===== config.mk =====
export PLATFORM = ihp-sg13g2
export DESIGN_NAME = wb_initiator
export DESIGN_NICKNAME = d
export VERILOG_FILES = /design/src/rtl/wb_initiator.sv
export SDC_FILE = /design/constraint.sdc
export NUM_CORES = 1
export LEC_CHECK = 0
export CAP_MARGIN = 20
export CORE_MARGIN = 20
export CORE_UTILIZATION = 40
export CTS_CLUSTER_DIAMETER = 80
export DETAILED_ROUTE_END_ITERATION = 6
export DONT_BUFFER_PORTS = 1
export PLACE_DENSITY = 0.57
export SLEW_MARGIN = 20
export SYNTH_ARGS = -nofsm -noshare
export SYNTH_HDL_FRONTEND = slang
export SYNTH_SLANG_ARGS = --single-unit

===== constraint.sdc =====
create_clock -name wb_clk_i -period 1.21 [get_ports wb_clk_i]
set_input_delay 0.242 -clock wb_clk_i [delete_from_list [all_inputs] [get_ports wb_clk_i]]
set_output_delay 0.242 -clock wb_clk_i [all_outputs]
set_load 0.05 [all_outputs]

===== src/rtl/wb_initiator.sv =====
// ---------------------------------------------------------------------------
// wb_initiator
//
// Wishbone classic single-access bus master. Takes one command from a
// valid/ready stream, runs a single read or write cycle on the wbm_* pins,
// waits for ack (or gives up after TIMEOUT strobe cycles), and hands the
// result back on a valid/ready response stream. One access in flight at a
// time; no pipelining, no bursts.
//
// Parameters:
//   TIMEOUT   strobe cycles without ack before the access aborts (0 = never)
//   ERR_DATA  response data returned for an aborted access
//
// Ports:
//   wb_clk_i, wb_rst_i          clock, synchronous active-low reset
//   enable_i                    allows new commands to be accepted
//   cmd_valid_i / cmd_ready_o   command handshake
//   cmd_we_i, cmd_adr_i,        command fields (write flag, byte address,
//   cmd_dat_i, cmd_sel_i          write data, byte selects)
//   rsp_valid_o / rsp_ready_i   response handshake
//   rsp_dat_o, rsp_err_o        read data (0 for writes, ERR_DATA on abort),
//                                 abort flag
//   wbm_cyc_o .. wbm_dat_o      Wishbone master outputs
//   wbm_ack_i, wbm_dat_i        Wishbone slave ack and read data
//   busy_o                      access in flight or response pending
//   txn_cnt_o                   completed good accesses (wraps)
//   err_cnt_o                   aborted accesses (saturates)
//
// State  | meaning
// -------+-------------------------------------------------------------
// IDLE   | waiting for a command; cmd_ready_o follows enable_i
// BUS    | cyc/stb asserted, waiting for ack or timeout
// RESP   | response held on rsp_* until the consumer takes it
// ---------------------------------------------------------------------------
module wb_initiator #(
  parameter int unsigned TIMEOUT  = 255,
  parameter logic [31:0] ERR_DATA = 32'hDEAD_BEEF
) (
  input  logic        wb_clk_i,
  input  logic        wb_rst_i,
  input  logic        enable_i,

  input  logic        cmd_valid_i,
  output logic        cmd_ready_o,
  input  logic        cmd_we_i,
  input  logic [31:0] cmd_adr_i,
  input  logic [31:0] cmd_dat_i,
  input  logic [3:0]  cmd_sel_i,

  output logic        rsp_valid_o,
  input  logic        rsp_ready_i,
  output logic [31:0] rsp_dat_o,
  output logic        rsp_err_o,

  output logic        wbm_cyc_o,
  output logic        wbm_stb_o,
  output logic        wbm_we_o,
  output logic [3:0]  wbm_sel_o,
  output logic [31:0] wbm_adr_o,
  output logic [31:0] wbm_dat_o,
  input  logic        wbm_ack_i,
  input  logic [31:0] wbm_dat_i,

  output logic        busy_o,
  output logic [15:0] txn_cnt_o,
  output logic [7:0]  err_cnt_o
);

  // Counter must hold TIMEOUT itself; keep at least one bit so TIMEOUT=0
  // still elaborates (the counter is simply never consulted then).
  localparam int unsigned    TMO_W    = (TIMEOUT == 0) ? 1 : $clog2(TIMEOUT + 1);
  localparam logic [TMO_W-1:0] TMO_LOAD = TMO_W'(TIMEOUT);
  localparam logic [TMO_W-1:0] TMO_LAST = TMO_W'(1);
  localparam bit             TMO_EN   = (TIMEOUT != 0);

  typedef enum logic [1:0] {
    ST_IDLE = 2'd0,
    ST_BUS  = 2'd1,
    ST_RESP = 2'd2
  } state_t;

  state_t           state;
  logic [TMO_W-1:0] tmo_cnt;

  always_ff @(posedge wb_clk_i) begin
    if (!wb_rst_i) begin
      state       <= ST_IDLE;
      tmo_cnt     <= '0;
      cmd_ready_o <= 1'b0;
      rsp_valid_o <= 1'b0;
      rsp_dat_o   <= '0;
      rsp_err_o   <= 1'b0;
      wbm_cyc_o   <= 1'b0;
      wbm_stb_o   <= 1'b0;
      wbm_we_o    <= 1'b0;
      wbm_sel_o   <= '0;
      wbm_adr_o   <= '0;
      wbm_dat_o   <= '0;
      busy_o      <= 1'b0;
      txn_cnt_o   <= '0;
      err_cnt_o   <= '0;
    end else begin
      case (state)
        ST_IDLE: begin
          if (cmd_valid_i && cmd_ready_o) begin
            wbm_we_o    <= cmd_we_i;
            wbm_adr_o   <= cmd_adr_i;
            wbm_dat_o   <= cmd_dat_i;
            wbm_sel_o   <= cmd_sel_i;
            wbm_cyc_o   <= 1'b1;
            wbm_stb_o   <= 1'b1;
            tmo_cnt     <= TMO_LOAD;
            cmd_ready_o <= 1'b0;
            busy_o      <= 1'b1;
            state       <= ST_BUS;
          end else begin
            cmd_ready_o <= enable_i;
          end
        end

        ST_BUS: begin
          cmd_ready_o <= 1'b0;
          // Ack is checked first so an ack landing on the final strobe
          // cycle still produces a normal response.
          if (wbm_ack_i) begin
            wbm_cyc_o   <= 1'b0;
            wbm_stb_o   <= 1'b0;
            rsp_dat_o   <= wbm_we_o ? 32'h0 : wbm_dat_i;
            rsp_err_o   <= 1'b0;
            rsp_valid_o <= 1'b1;
            state       <= ST_RESP;
          end else if (TMO_EN && (tmo_cnt == TMO_LAST)) begin
            // tmo_cnt reaching 1 here means stb has now been high for
            // TIMEOUT cycles.
            wbm_cyc_o   <= 1'b0;
            wbm_stb_o   <= 1'b0;
            rsp_dat_o   <= ERR_DATA;
            rsp_err_o   <= 1'b1;
            rsp_valid_o <= 1'b1;
            state       <= ST_RESP;
          end else if (TMO_EN) begin
            tmo_cnt <= tmo_cnt - TMO_LAST;
          end
        end

        ST_RESP: begin
          cmd_ready_o <= 1'b0;
          if (rsp_ready_i) begin
            rsp_valid_o <= 1'b0;
            busy_o      <= 1'b0;
            state       <= ST_IDLE;
            if (rsp_err_o) begin
              if (err_cnt_o != 8'hFF) begin
                err_cnt_o <= err_cnt_o + 8'd1;
              end
            end else begin
              txn_cnt_o <= txn_cnt_o + 16'd1;
            end
          end
        end

        default: begin
          state       <= ST_IDLE;
          cmd_ready_o <= 1'b0;
          rsp_valid_o <= 1'b0;
          wbm_cyc_o   <= 1'b0;
          wbm_stb_o   <= 1'b0;
          busy_o      <= 1'b0;
        end
      endcase
    end
  end

endmodule

==> impl_metrics.py, run 1 <==
metrics = {
    "worst_setup_path": {
        "path_common_cell": "buf_4",
        "cp.depth": 6,
        "crit_family": "simple AND/OR/NAND/NOR gates",
        "timing.rr.end": "rsp_dat_o[7]",
        "slowest_stage": "dfrbpq_1",
        "crit_path_end": "rsp_dat_o[7]",
        "critPathRequiredTime_ns": 1.44,
        "cp_max_fo": 8,
        "critPathKind": "reg -> reg",
        "worstSetupEndpointType": "register",
        "cp-startpoint": "tmo_cnt[4]",
        "worstSetupStartpointType": "register",
        "max_stage_delay_ns": 0.21,
        "crit_chain": "nor4_2 > nand4_1 > a21o_2 > buf_4 > buf_4 > a21oi_1",
        "crit_arrival_ns": 1.36,
        "worstRegToRegCells": 6,
        "rrSetupSlack_ns": 0.08,
        "path_buf_inv": 2,
        "reg2reg_from": "tmo_cnt[4]",
    },
    "routing": {
        "route.detailed.drc": 0,
        "vias": 5609,
        "ant_nets": 0,
        "routed_wl_um": 28250,
        "via_per_inst": 5.446,
        "routedWlPerCell_um": 27.42,
        "drtPass1Iterations": 4,
        "drt-initial-drc-count": 276,
    },
    "clocking": {
        "cts_root_buf": "buf_8",
        "postCtsSetupBuffers": 0,
        "cts_max_path_buffers": 3,
        "cts.sink_count": 140,
        "clk_latency_ns": 0.37,
        "cts_buffers": 49,
        "cts_tree": "built",
        "htreeDepth": 5,
        "path_clk_slew_ns": 0.03,
    },
    "die": {
        "die-area_um2": 44990,
        "taps": 0,
        "core_um2": 28580,
        "start_util_pct": 41.46,
        "die_x_um": 212.1,
        "num_rows": 44,
        "ioPinCount": 238,
        "die_y_um": 212.1,
    },
    "power": {
        "peakVddDrop_mv": 55.34,
        "p_int_uw": 10680,
        "leakage_uw": 0.8890,
        "pwr-share-comb_pct": 4.5,
        "p_seq_share_pct": 51.8,
        "power_density_nw_per_um2": 801.4,
        "power.switching_uw": 2188,
        "pwr-share-clk_pct": 43.6,
        "p_sw_share_pct": 17.01,
    },
    "place": {
        "dp_hpwl_um": 21850,
        "dp_slack_ns": 0.04418,
        "place_inst": 896,
        "gp_congestion": 0.5907,
        "io_buffers": 0,
        "placed_area_um2": 13260,
    },
    "timing": {
        "rsz0062_at_grt": "no",
        "fin_hold_ws_ns": -0.005689,
        "slew_violations": 0,
        "finalSetupViolations": 0,
        "slew_headroom_pct": 86.98,
        "worst_slack_ns": 0.07986,
        "timing.fmax_mhz": 884.8,
        "post-route-period-util_pct": 93.40,
        "hold_violations": 6,
        "skew_ns": 0.006341,
        "tightest_slew_ns": 0.3265,
        "fin_crit_ns": 1.130,
        "tns_ns": 0,
        "drv_fanout": 1,
    },
    "yosys": {
        "yosys_register_bits": 140,
        "netlist_area_um2": 11850,
        "synth_commonest_cells": "153 x nand2_1, 140 x dfrbpq_1, 103 x a21oi_1",
        "ys_warn_count": 1,
        "synth.top_cell.area_share_pct": 57.88,
        "post-synth-top-count-cell": "nand2_1",
        "synthTopCellsByArea": "dfrbpq_1 58%, nand2_1 9.4%, a21oi_1 7.9%",
        "yosys_most_used_dff": "dfrbpq_1",
        "synth.avg_cell_area_um2": 16.86,
        "yosysUniqueCellTypes": 32,
        "yosysTopAreaCell": "dfrbpq_1",
        "synth-seq-area-share_pct": 57.88,
        "synth_cells": 703,
    },
    "finish": {
        "drive_above_1_share_pct": 8.155,
        "final_area_um2": 16050,
        "syn_to_final_growth_pct": 35.46,
        "final_cells": 1030,
        "antenna_cells": 0,
        "fillers": 1517,
        "nets": 1126,
    },
    "grt": {
        "gr-total-overflow": 0,
        "first_global_vias": 5799,
        "grt_pass1_wl_um": 42670,
        "antenna_found_initial": 0,
        "grt_usage_pct": 8.416,
        "grt_max_degree": 59,
    },
    "run_status": {
        "status": "finished, violations left",
        "violations": "hold timing, fanout limit",
    },
    "flow_run": {
        "maxCapViolCount": 0,
    },
    "worst_hold_path": {
        "hold_path_class": "in -> reg",
    },
}
worst register-to-register path: stages, from the launching register on:
cell and delay (ns):
dfrbpq_1 0.21, nor4_2 0.15, nand4_1 0.16, a21o_2 0.21, buf_4 0.10, buf_4 0.10
a21oi_1 0.08
through the flow:
step / utilization [%] / power (uW)
5_1_grt: 56.16 / 13250
6_report: 56.16 / 12860
3_3_place_gp: 46.39 / 7120
3_5_place_dp: 46.39 / 7136
2_1_floorplan: - / 7016
4_1_cts: 56.02 / 12930
sequential cells by signal (all words and copies together) (netlist names):
signal	cells
txn_cnt_o	16
rsp_err_o	1
rsp_valid_o	1
wbm_sel_o	4
wbm_dat_o	32
err_cnt_o	8
state	2
tmo_cnt	8
busy_o	1
cmd_ready_o	1
wbm_adr_o	32
rsp_dat_o	32
wbm_stb_o	1
wbm_we_o	1
worst min-delay path by stage:
| stage | startpoint | endpoint | cells after the start |
|---|---|---|---|
| 6_report | wb_rst_i | tmo_cnt[1] | 2 |
| 3_5_place_dp | err_cnt_o[7] | err_cnt_o[7] | 2 |
| 2_1_floorplan | tmo_cnt[6] | tmo_cnt[6] | 2 |
| 4_1_cts | wb_rst_i | rsp_dat_o[19] | 2 |
| 5_1_grt | rsp_ready_i | state[1] | 2 |
| 3_3_place_gp | err_cnt_o[7] | err_cnt_o[7] | 2 |
what timing repair did:
action,4_1_cts,5_1_grt
gates resized for setup,0,12
hold endpoints to repair,72,0
endpoints found under the setup margin,0,37
hold buffers,72,0
logic make-up (layout without fill, tap and decap cells):
| group | after synthesis | count (layout) | synth area share, % |
|---|---|---|---|
| AOI/OAI and AO/OA | 150 | 150 | 11.70 |
| DFF | 140 | 140 | 57.88 |
| other | 1 | 140 | 0.06125 |
| xor gates and xnor gates | 6 | 6 | 0.7350 |
| muxes | 19 | 19 | 2.909 |
| buffers and inverters | 88 | 276 | 5.635 |
| and+or+nand+nor | 299 | 299 | 21.08 |
per-layer routing:
| metal | vias up | wire length (um) | share of wire [%] | track usage (%) |
|---|---|---|---|---|
| Metal1 | 2942 | - | - | - |
| Metal2 | 2571 | 15450 | 55 | 21.66 |
| Metal3 | 96 | 12050 | 43 | 12.66 |
| Metal4 | 0 | 749 | 2.7 | 0.4046 |
| Metal5 | - | 0 | 0 | 0 |
area by class of cell:
class	count	area [um2]	share of cell area, %
clock buffer	50	1511	9.416
clock inverter	12	65.32	0.4069
inverter	34	185.1	1.153
multi-input combinational	474	4335	27.00
sequential	140	6862	42.75
tie	140	1016	6.330
timing repair buffer	180	2077	12.94
power groups by stage:
stage	combinational (uW)	clock, uW	sequential, uW
2_1_floorplan	320	0	6700
3_3_place_gp	401	0	6720
3_5_place_dp	413	0	6720
4_1_cts	564	5700	6670
5_1_grt	646	5920	6680
6_report	581	5610	6670
placed cells by master, fill, tap and decap left out, drive strengths merged, types with 4 or more instances in the layout:
| master | count |
|---|---|
| nor2b | 31 |
| buf | 158 |
| nand2 | 153 |
| tiehi | 140 |
| nor3 | 8 |
| nand3 | 14 |
| nand2b | 4 |
| nand3b | 7 |
| xor2 | 4 |
| and2 | 32 |
| and4 | 5 |
| a21oi | 104 |
| nor4 | 6 |
| o21ai | 42 |
| or3 | 4 |
| mux2 | 19 |
| nand4 | 6 |
| dlygate4sd3 | 72 |
| nor2 | 25 |
| dfrbpq | 140 |
| inv | 46 |
Power figures use the tool's default switching activity.
==> run 2: changes to the inputs <==
Settings changed: CORE_UTILIZATION 40 to 30, PLACE_DENSITY 0.57 to unset, SLEW_MARGIN 20 to 0.
==> impl_metrics.py, run 2 (synthesized netlist as in run 1, its figures left out) <==
metrics = {
    "die": {
        "taps": 0,
        "ioPinCount": 238,
        "die_y_um": 238.7,
        "core_um2": 38220,
        "die-area_um2": 57000,
        "num_rows": 51,
        "die_x_um": 238.7,
        "start_util_pct": 31.01,
    },
    "finish": {
        "utilization_pct": 42.76,
        "fillers": 2300,
        "drive_above_1_share_pct": 9.117,
        "final_cells": 1042,
        "reg.largest.list": "rsp_dat_o: 32 flops, wbm_adr_o: 32 flops, wbm_dat_o: 32 flops",
        "nets": 1138,
        "antenna_cells": 0,
        "syn_to_final_growth_pct": 37.91,
        "final_common_cell": "nand2_1",
        "layout_common_cells": "152 x nand2_1, 140 x tiehi, 138 x dfrbpq_1, 102 x a21oi_1, 87 x buf_1",
    },
    "routing": {
        "ant_nets": 0,
        "via_per_inst": 5.361,
        "drtPass1Iterations": 4,
        "vias": 5586,
        "drt-initial-drc-count": 269,
        "routedWlPerCell_um": 28.22,
        "route.detailed.drc": 0,
        "routed_wl_um": 29400,
    },
    "flow_run": {
        "maxCapViolCount": 0,
    },
    "place": {
        "dp_slack_ns": -0.02828,
        "io_buffers": 0,
        "dp_hpwl_um": 22240,
        "place_inst": 901,
        "gp_congestion": 0.5930,
    },
    "timing": {
        "drv_fanout": 1,
        "skew_ns": 0.007246,
        "fin_crit_ns": 1.145,
        "timing.fmax_mhz": 873.4,
        "finalSetupViolations": 0,
        "tightest_slew_ns": 0.3236,
        "tns_ns": 0,
        "hold_violations": 5,
        "worst_slack_ns": 0.06507,
        "post-route-period-util_pct": 94.62,
        "rsz0062_at_grt": "yes",
        "slew_headroom_pct": 87.10,
        "slew_violations": 0,
        "fin_hold_ws_ns": -0.01077,
    },
    "worst_setup_path": {
        "cp_max_fo": 5,
        "worstSetupStartpointType": "register",
        "critPathKind": "reg -> reg",
        "worstSetupEndpointType": "register",
        "critPathRequiredTime_ns": 1.45,
        "crit_arrival_ns": 1.38,
    },
    "power": {
        "leakage_uw": 1.474,
        "pwr-share-clk_pct": 43.7,
        "peakVddDrop_mv": 10.06,
        "pwr-share-comb_pct": 4.8,
        "power.switching_uw": 2237,
        "p_seq_share_pct": 51.5,
        "p_int_uw": 10700,
        "p_sw_share_pct": 17.29,
        "power_density_nw_per_um2": 791.7,
    },
    "clocking": {
        "cts.sink_count": 140,
        "clk_latency_ns": 0.37,
        "cts_root_buf": "buf_8",
        "cts_buffers": 49,
        "cts_max_path_buffers": 3,
        "path_clk_slew_ns": 0.03,
        "cts_tree": "built",
        "htreeDepth": 5,
    },
    "grt": {
        "antenna_found_initial": 0,
        "grt_pass1_wl_um": 43720,
        "first_global_vias": 5690,
        "gr-total-overflow": 0,
        "grt_usage_pct": 6.798,
        "grt_max_degree": 59,
    },
    "run_status": {
        "status": "finished, violations left",
        "violations": "hold timing, fanout limit",
    },
    "worst_hold_path": {
        "hold_path_class": "in -> reg",
    },
}
-- run 2: cell count changes in the layout (fill, tap and decap cells not counted), moves of 2 or more --
cell,previous run,this run
buf_2,15,17
buf_16,16,18
nor2b_2,3,1
nor2b_1,28,30
buf_4,8,6
buf_1,84,87
buf_8,35,43
-- run 2: final cells by class --
class / count / area, um2 / area share [%]
flip-flops and latches: 140 / 6862 / 41.99
multi-input cells: 474 / 4351 / 26.62
repair buffers: 192 / 2351 / 14.39
clock buffers: 50 / 1511 / 9.248
tie cells: 140 / 1016 / 6.217
inverters: 34 / 185.1 / 1.132
clock inverters: 12 / 65.32 / 0.3997
-- run 2: worst max-delay path: stages (launching register included) --
cell	delay, ns
dfrbpq_1	0.18
nor4_2	0.17
nand4_1	0.19
a21o_2	0.21
buf_8	0.10
buf_1	0.10
a21oi_1	0.08
-- run 2: final timing paths --
| kind | startpoint | endpoint | slack [ns] | depth (start not counted) |
|---|---|---|---|---|
| worst max-delay path | tmo_cnt[3] | rsp_valid_o | 0.07 | 6 |
| worst min-delay path | wb_rst_i | rsp_dat_o[28] | -0.01 | 2 |
| worst max register to register | tmo_cnt[3] | rsp_valid_o | 0.07 | 6 |
| worst min register to register | err_cnt_o[7] | err_cnt_o[7] | 0.31 | 2 |
-- run 2: timing repair --
action / in CTS / in global routing
pin swaps: 0 / 6
endpoints found under the hold margin: 71 / 0
resized for setup: 1 / 9
hold buffers: 71 / 0
endpoints found under the setup margin: 4 / 94
setup buffers: 0 / 8
-- run 2: stage by stage --
| step | instance area (um2) | hold WS [ns] | power [uW] |
|---|---|---|---|
| 4_1_cts | 16230 | 0.004565 | 13030 |
| 3_3_place_gp | 13490 | 0.3018 | 7158 |
| 6_report | 16340 | -0.01077 | 12940 |
| 5_1_grt | 16340 | 0.02439 | 13330 |
| 3_5_place_dp | 13490 | 0.3113 | 7170 |
| 2_1_floorplan | 12860 | 0.2913 | 7016 |
-- run 2: power groups by stage --
stage,combinational (uW),sequential (uW),clock [uW]
floorplan,320,6700,0
global placement,438,6720,0
detailed placement,447,6720,0
CTS,595,6670,5770
global route,681,6680,5970
finish,616,6670,5650
-- run 2: per-layer routing --
metal   vias up  global-route usage, %  routed length, um
Metal1     2967                      -                  -
Metal2     2507                  17.32              16060
Metal3      112                  10.30              12380
Metal4        0                 0.3565                960
Metal5        -                      0                  0
==> run 3: changes to the inputs <==
Settings changed: SETUP_SLACK_MARGIN set to 0.5, TNS_END_PERCENT set to 20.
==> impl_metrics.py, run 3 (synthesized netlist as in run 1, its figures left out) <==
metrics = {
    "power": {
        "p_sw_share_pct": 17.53,
        "pwr-share-comb_pct": 6.0,
        "leakage_uw": 1.427,
        "p_int_uw": 10810,
        "power_density_nw_per_um2": 738.4,
        "power.switching_uw": 2300,
        "p_seq_share_pct": 50.9,
        "pwr-share-clk_pct": 43.1,
        "peakVddDrop_mv": 14.21,
    },
    "grt": {
        "grt_usage_pct": 7.141,
        "first_global_vias": 5888,
        "antenna_found_initial": 0,
        "grt_max_degree": 35,
        "gr-total-overflow": 0,
        "grt_pass1_wl_um": 46120,
    },
    "worst_hold_path": {
        "whs_path_depth": 2,
        "hold_path_class": "in -> reg",
        "min_to": "wbm_stb_o",
        "hold_start": "wb_rst_i",
    },
    "clocking": {
        "cts_max_path_buffers": 3,
        "cts_tree": "built",
        "clk_latency_ns": 0.36,
        "cts_buffers": 49,
        "htreeDepth": 5,
        "path_clk_slew_ns": 0.03,
        "cts.sink_count": 140,
        "cts_root_buf": "buf_8",
    },
    "worst_setup_path": {
        "worstRegToRegCells": 6,
        "slowest_stage": "dfrbpq_2",
        "critPathKind": "reg -> reg",
        "max_stage_delay_ns": 0.19,
        "critPathRequiredTime_ns": 1.46,
        "worstSetupStartpointType": "register",
        "cp_max_fo": 5,
        "rrSetupSlack_ns": 0.08,
        "worstSetupEndpointType": "register",
        "crit_chain": "nor2b_2 > buf_8 > nand4_1 > buf_4 > nor4_2 > mux2_1",
        "crit_arrival_ns": 1.37,
        "reg2reg_from": "state[1]",
        "timing.rr.end": "err_cnt_o[4]",
    },
    "timing": {
        "drv_fanout": 1,
        "tightest_slew_ns": 0.3191,
        "timing.fmax_mhz": 887.0,
        "skew_ns": 0.005142,
        "rsz0062_at_grt": "yes",
        "finalSetupViolations": 0,
        "hold_violations": 2,
        "slew_violations": 0,
        "post-route-period-util_pct": 93.17,
        "fin_crit_ns": 1.127,
        "fin_hold_ws_ns": -0.005627,
        "slew_headroom_pct": 87.28,
    },
    "die": {
        "die-area_um2": 57000,
        "die_y_um": 238.7,
        "taps": 0,
        "num_rows": 51,
        "ioPinCount": 238,
        "start_util_pct": 31.01,
        "die_x_um": 238.7,
        "core_um2": 38220,
    },
    "run_status": {
        "violations": "hold timing, fanout limit",
        "status": "finished, violations left",
    },
    "routing": {
        "drt-initial-drc-count": 355,
        "drtPass1Iterations": 4,
        "via_per_inst": 5.591,
        "vias": 5960,
        "routed_wl_um": 31780,
        "route.detailed.drc": 0,
        "ant_nets": 0,
        "routedWlPerCell_um": 29.81,
    },
    "finish": {
        "multi_input_area_um2": 4697,
        "nets": 1163,
        "syn_to_final_growth_pct": 49.89,
        "drive_above_1_share_pct": 20.17,
        "utilization_pct": 46.47,
        "antenna_cells": 0,
        "register_area_um2": 6884,
        "reg.largest.list": "rsp_dat_o: 32 flops, wbm_adr_o: 32 flops, wbm_dat_o: 32 flops",
        "layout_common_cells": "140 x tiehi, 126 x dfrbpq_1, 118 x nand2_1, 75 x a21oi_1, 74 x dlygate4sd3_1",
        "fillers": 2169,
        "final_common_cell": "tiehi",
        "final_area_um2": 17760,
    },
    "place": {
        "dp_hpwl_um": 21980,
        "gp_congestion": 0.5708,
        "placed_area_um2": 13380,
        "io_buffers": 0,
    },
    "flow_run": {
        "maxCapViolCount": 0,
    },
}
run 3: through the flow:
| step | power (uW) | hold WS [ns] | setup WS [ns] | TNS (ns) | instances |
|---|---|---|---|---|---|
| after global placement | 7138 | 0.2997 | 0.03663 | 0 | 894 |
| after detailed placement | 7148 | 0.3039 | -0.03762 | -0.2363 | 894 |
| final | 13110 | -0.005627 | 0.08264 | 0 | 1066 |
| after CTS | 13160 | 0.005904 | 0.07170 | 0 | 1050 |
| after floorplan | 7017 | 0.2913 | 0.07062 | 0 | 842 |
| after global routing | 13520 | 0.008497 | 0.005597 | 0 | 1066 |
run 3: worst max path at each step:
stage	from	endpoint	cells after the start
floorplan	tmo_cnt[2]	rsp_err_o	7
global placement	cmd_valid_i	wbm_dat_o[11]	6
detailed placement	cmd_valid_i	wbm_sel_o[1]	6
CTS	rsp_err_o	rsp_err_o	1
global route	tmo_cnt[2]	rsp_dat_o[4]	6
finish	state[1]	err_cnt_o[4]	6
run 3: layer usage:
| metal | wire [um] | part of all wire, % | GRT usage (%) | vias up |
|---|---|---|---|---|
| Metal5 | 9 | 0.028 | 0 | - |
| Metal3 | 12260 | 39 | 9.887 | 139 |
| Metal1 | - | - | - | 3021 |
| Metal2 | 18280 | 58 | 19.55 | 2796 |
| Metal4 | 1224 | 3.9 | 0.2124 | 4 |
run 3: cell type report:
class	count	share of cell area, %
clock inverters	12	0.3678
flip-flops and latches	140	38.76
inverters	34	1.042
multi-input cells	474	26.45
clock buffers	49	8.469
tie cells	140	5.721
repair buffers	217	19.19
run 3: worst max-delay path: cells and delay by family (launching register included):
family / cells / cell delay (ns)
and+or+nand+nor: 3 / 0.40
buffers and inverters: 2 / 0.23
DFF: 1 / 0.19
muxes: 1 / 0.19
run 3: timing repair:
action / 4_1_cts / 5_1_grt
setup endpoints to repair: 270 / 271
hold buffers: 74 / 0
pin swaps: 33 / 18
hold endpoints to repair: 94 / 0
gates resized for setup: 125 / 60
setup buffers: 21 / 12
run 3: power by group through the flow:
stage / registers (uW) / logic, uW / clock network [uW]
floorplan: 6700 / 320 / 0
global placement: 6720 / 416 / 0
detailed placement: 6720 / 423 / 0
CTS: 6680 / 730 / 5750
global route: 6680 / 860 / 5980
finish: 6680 / 790 / 5650
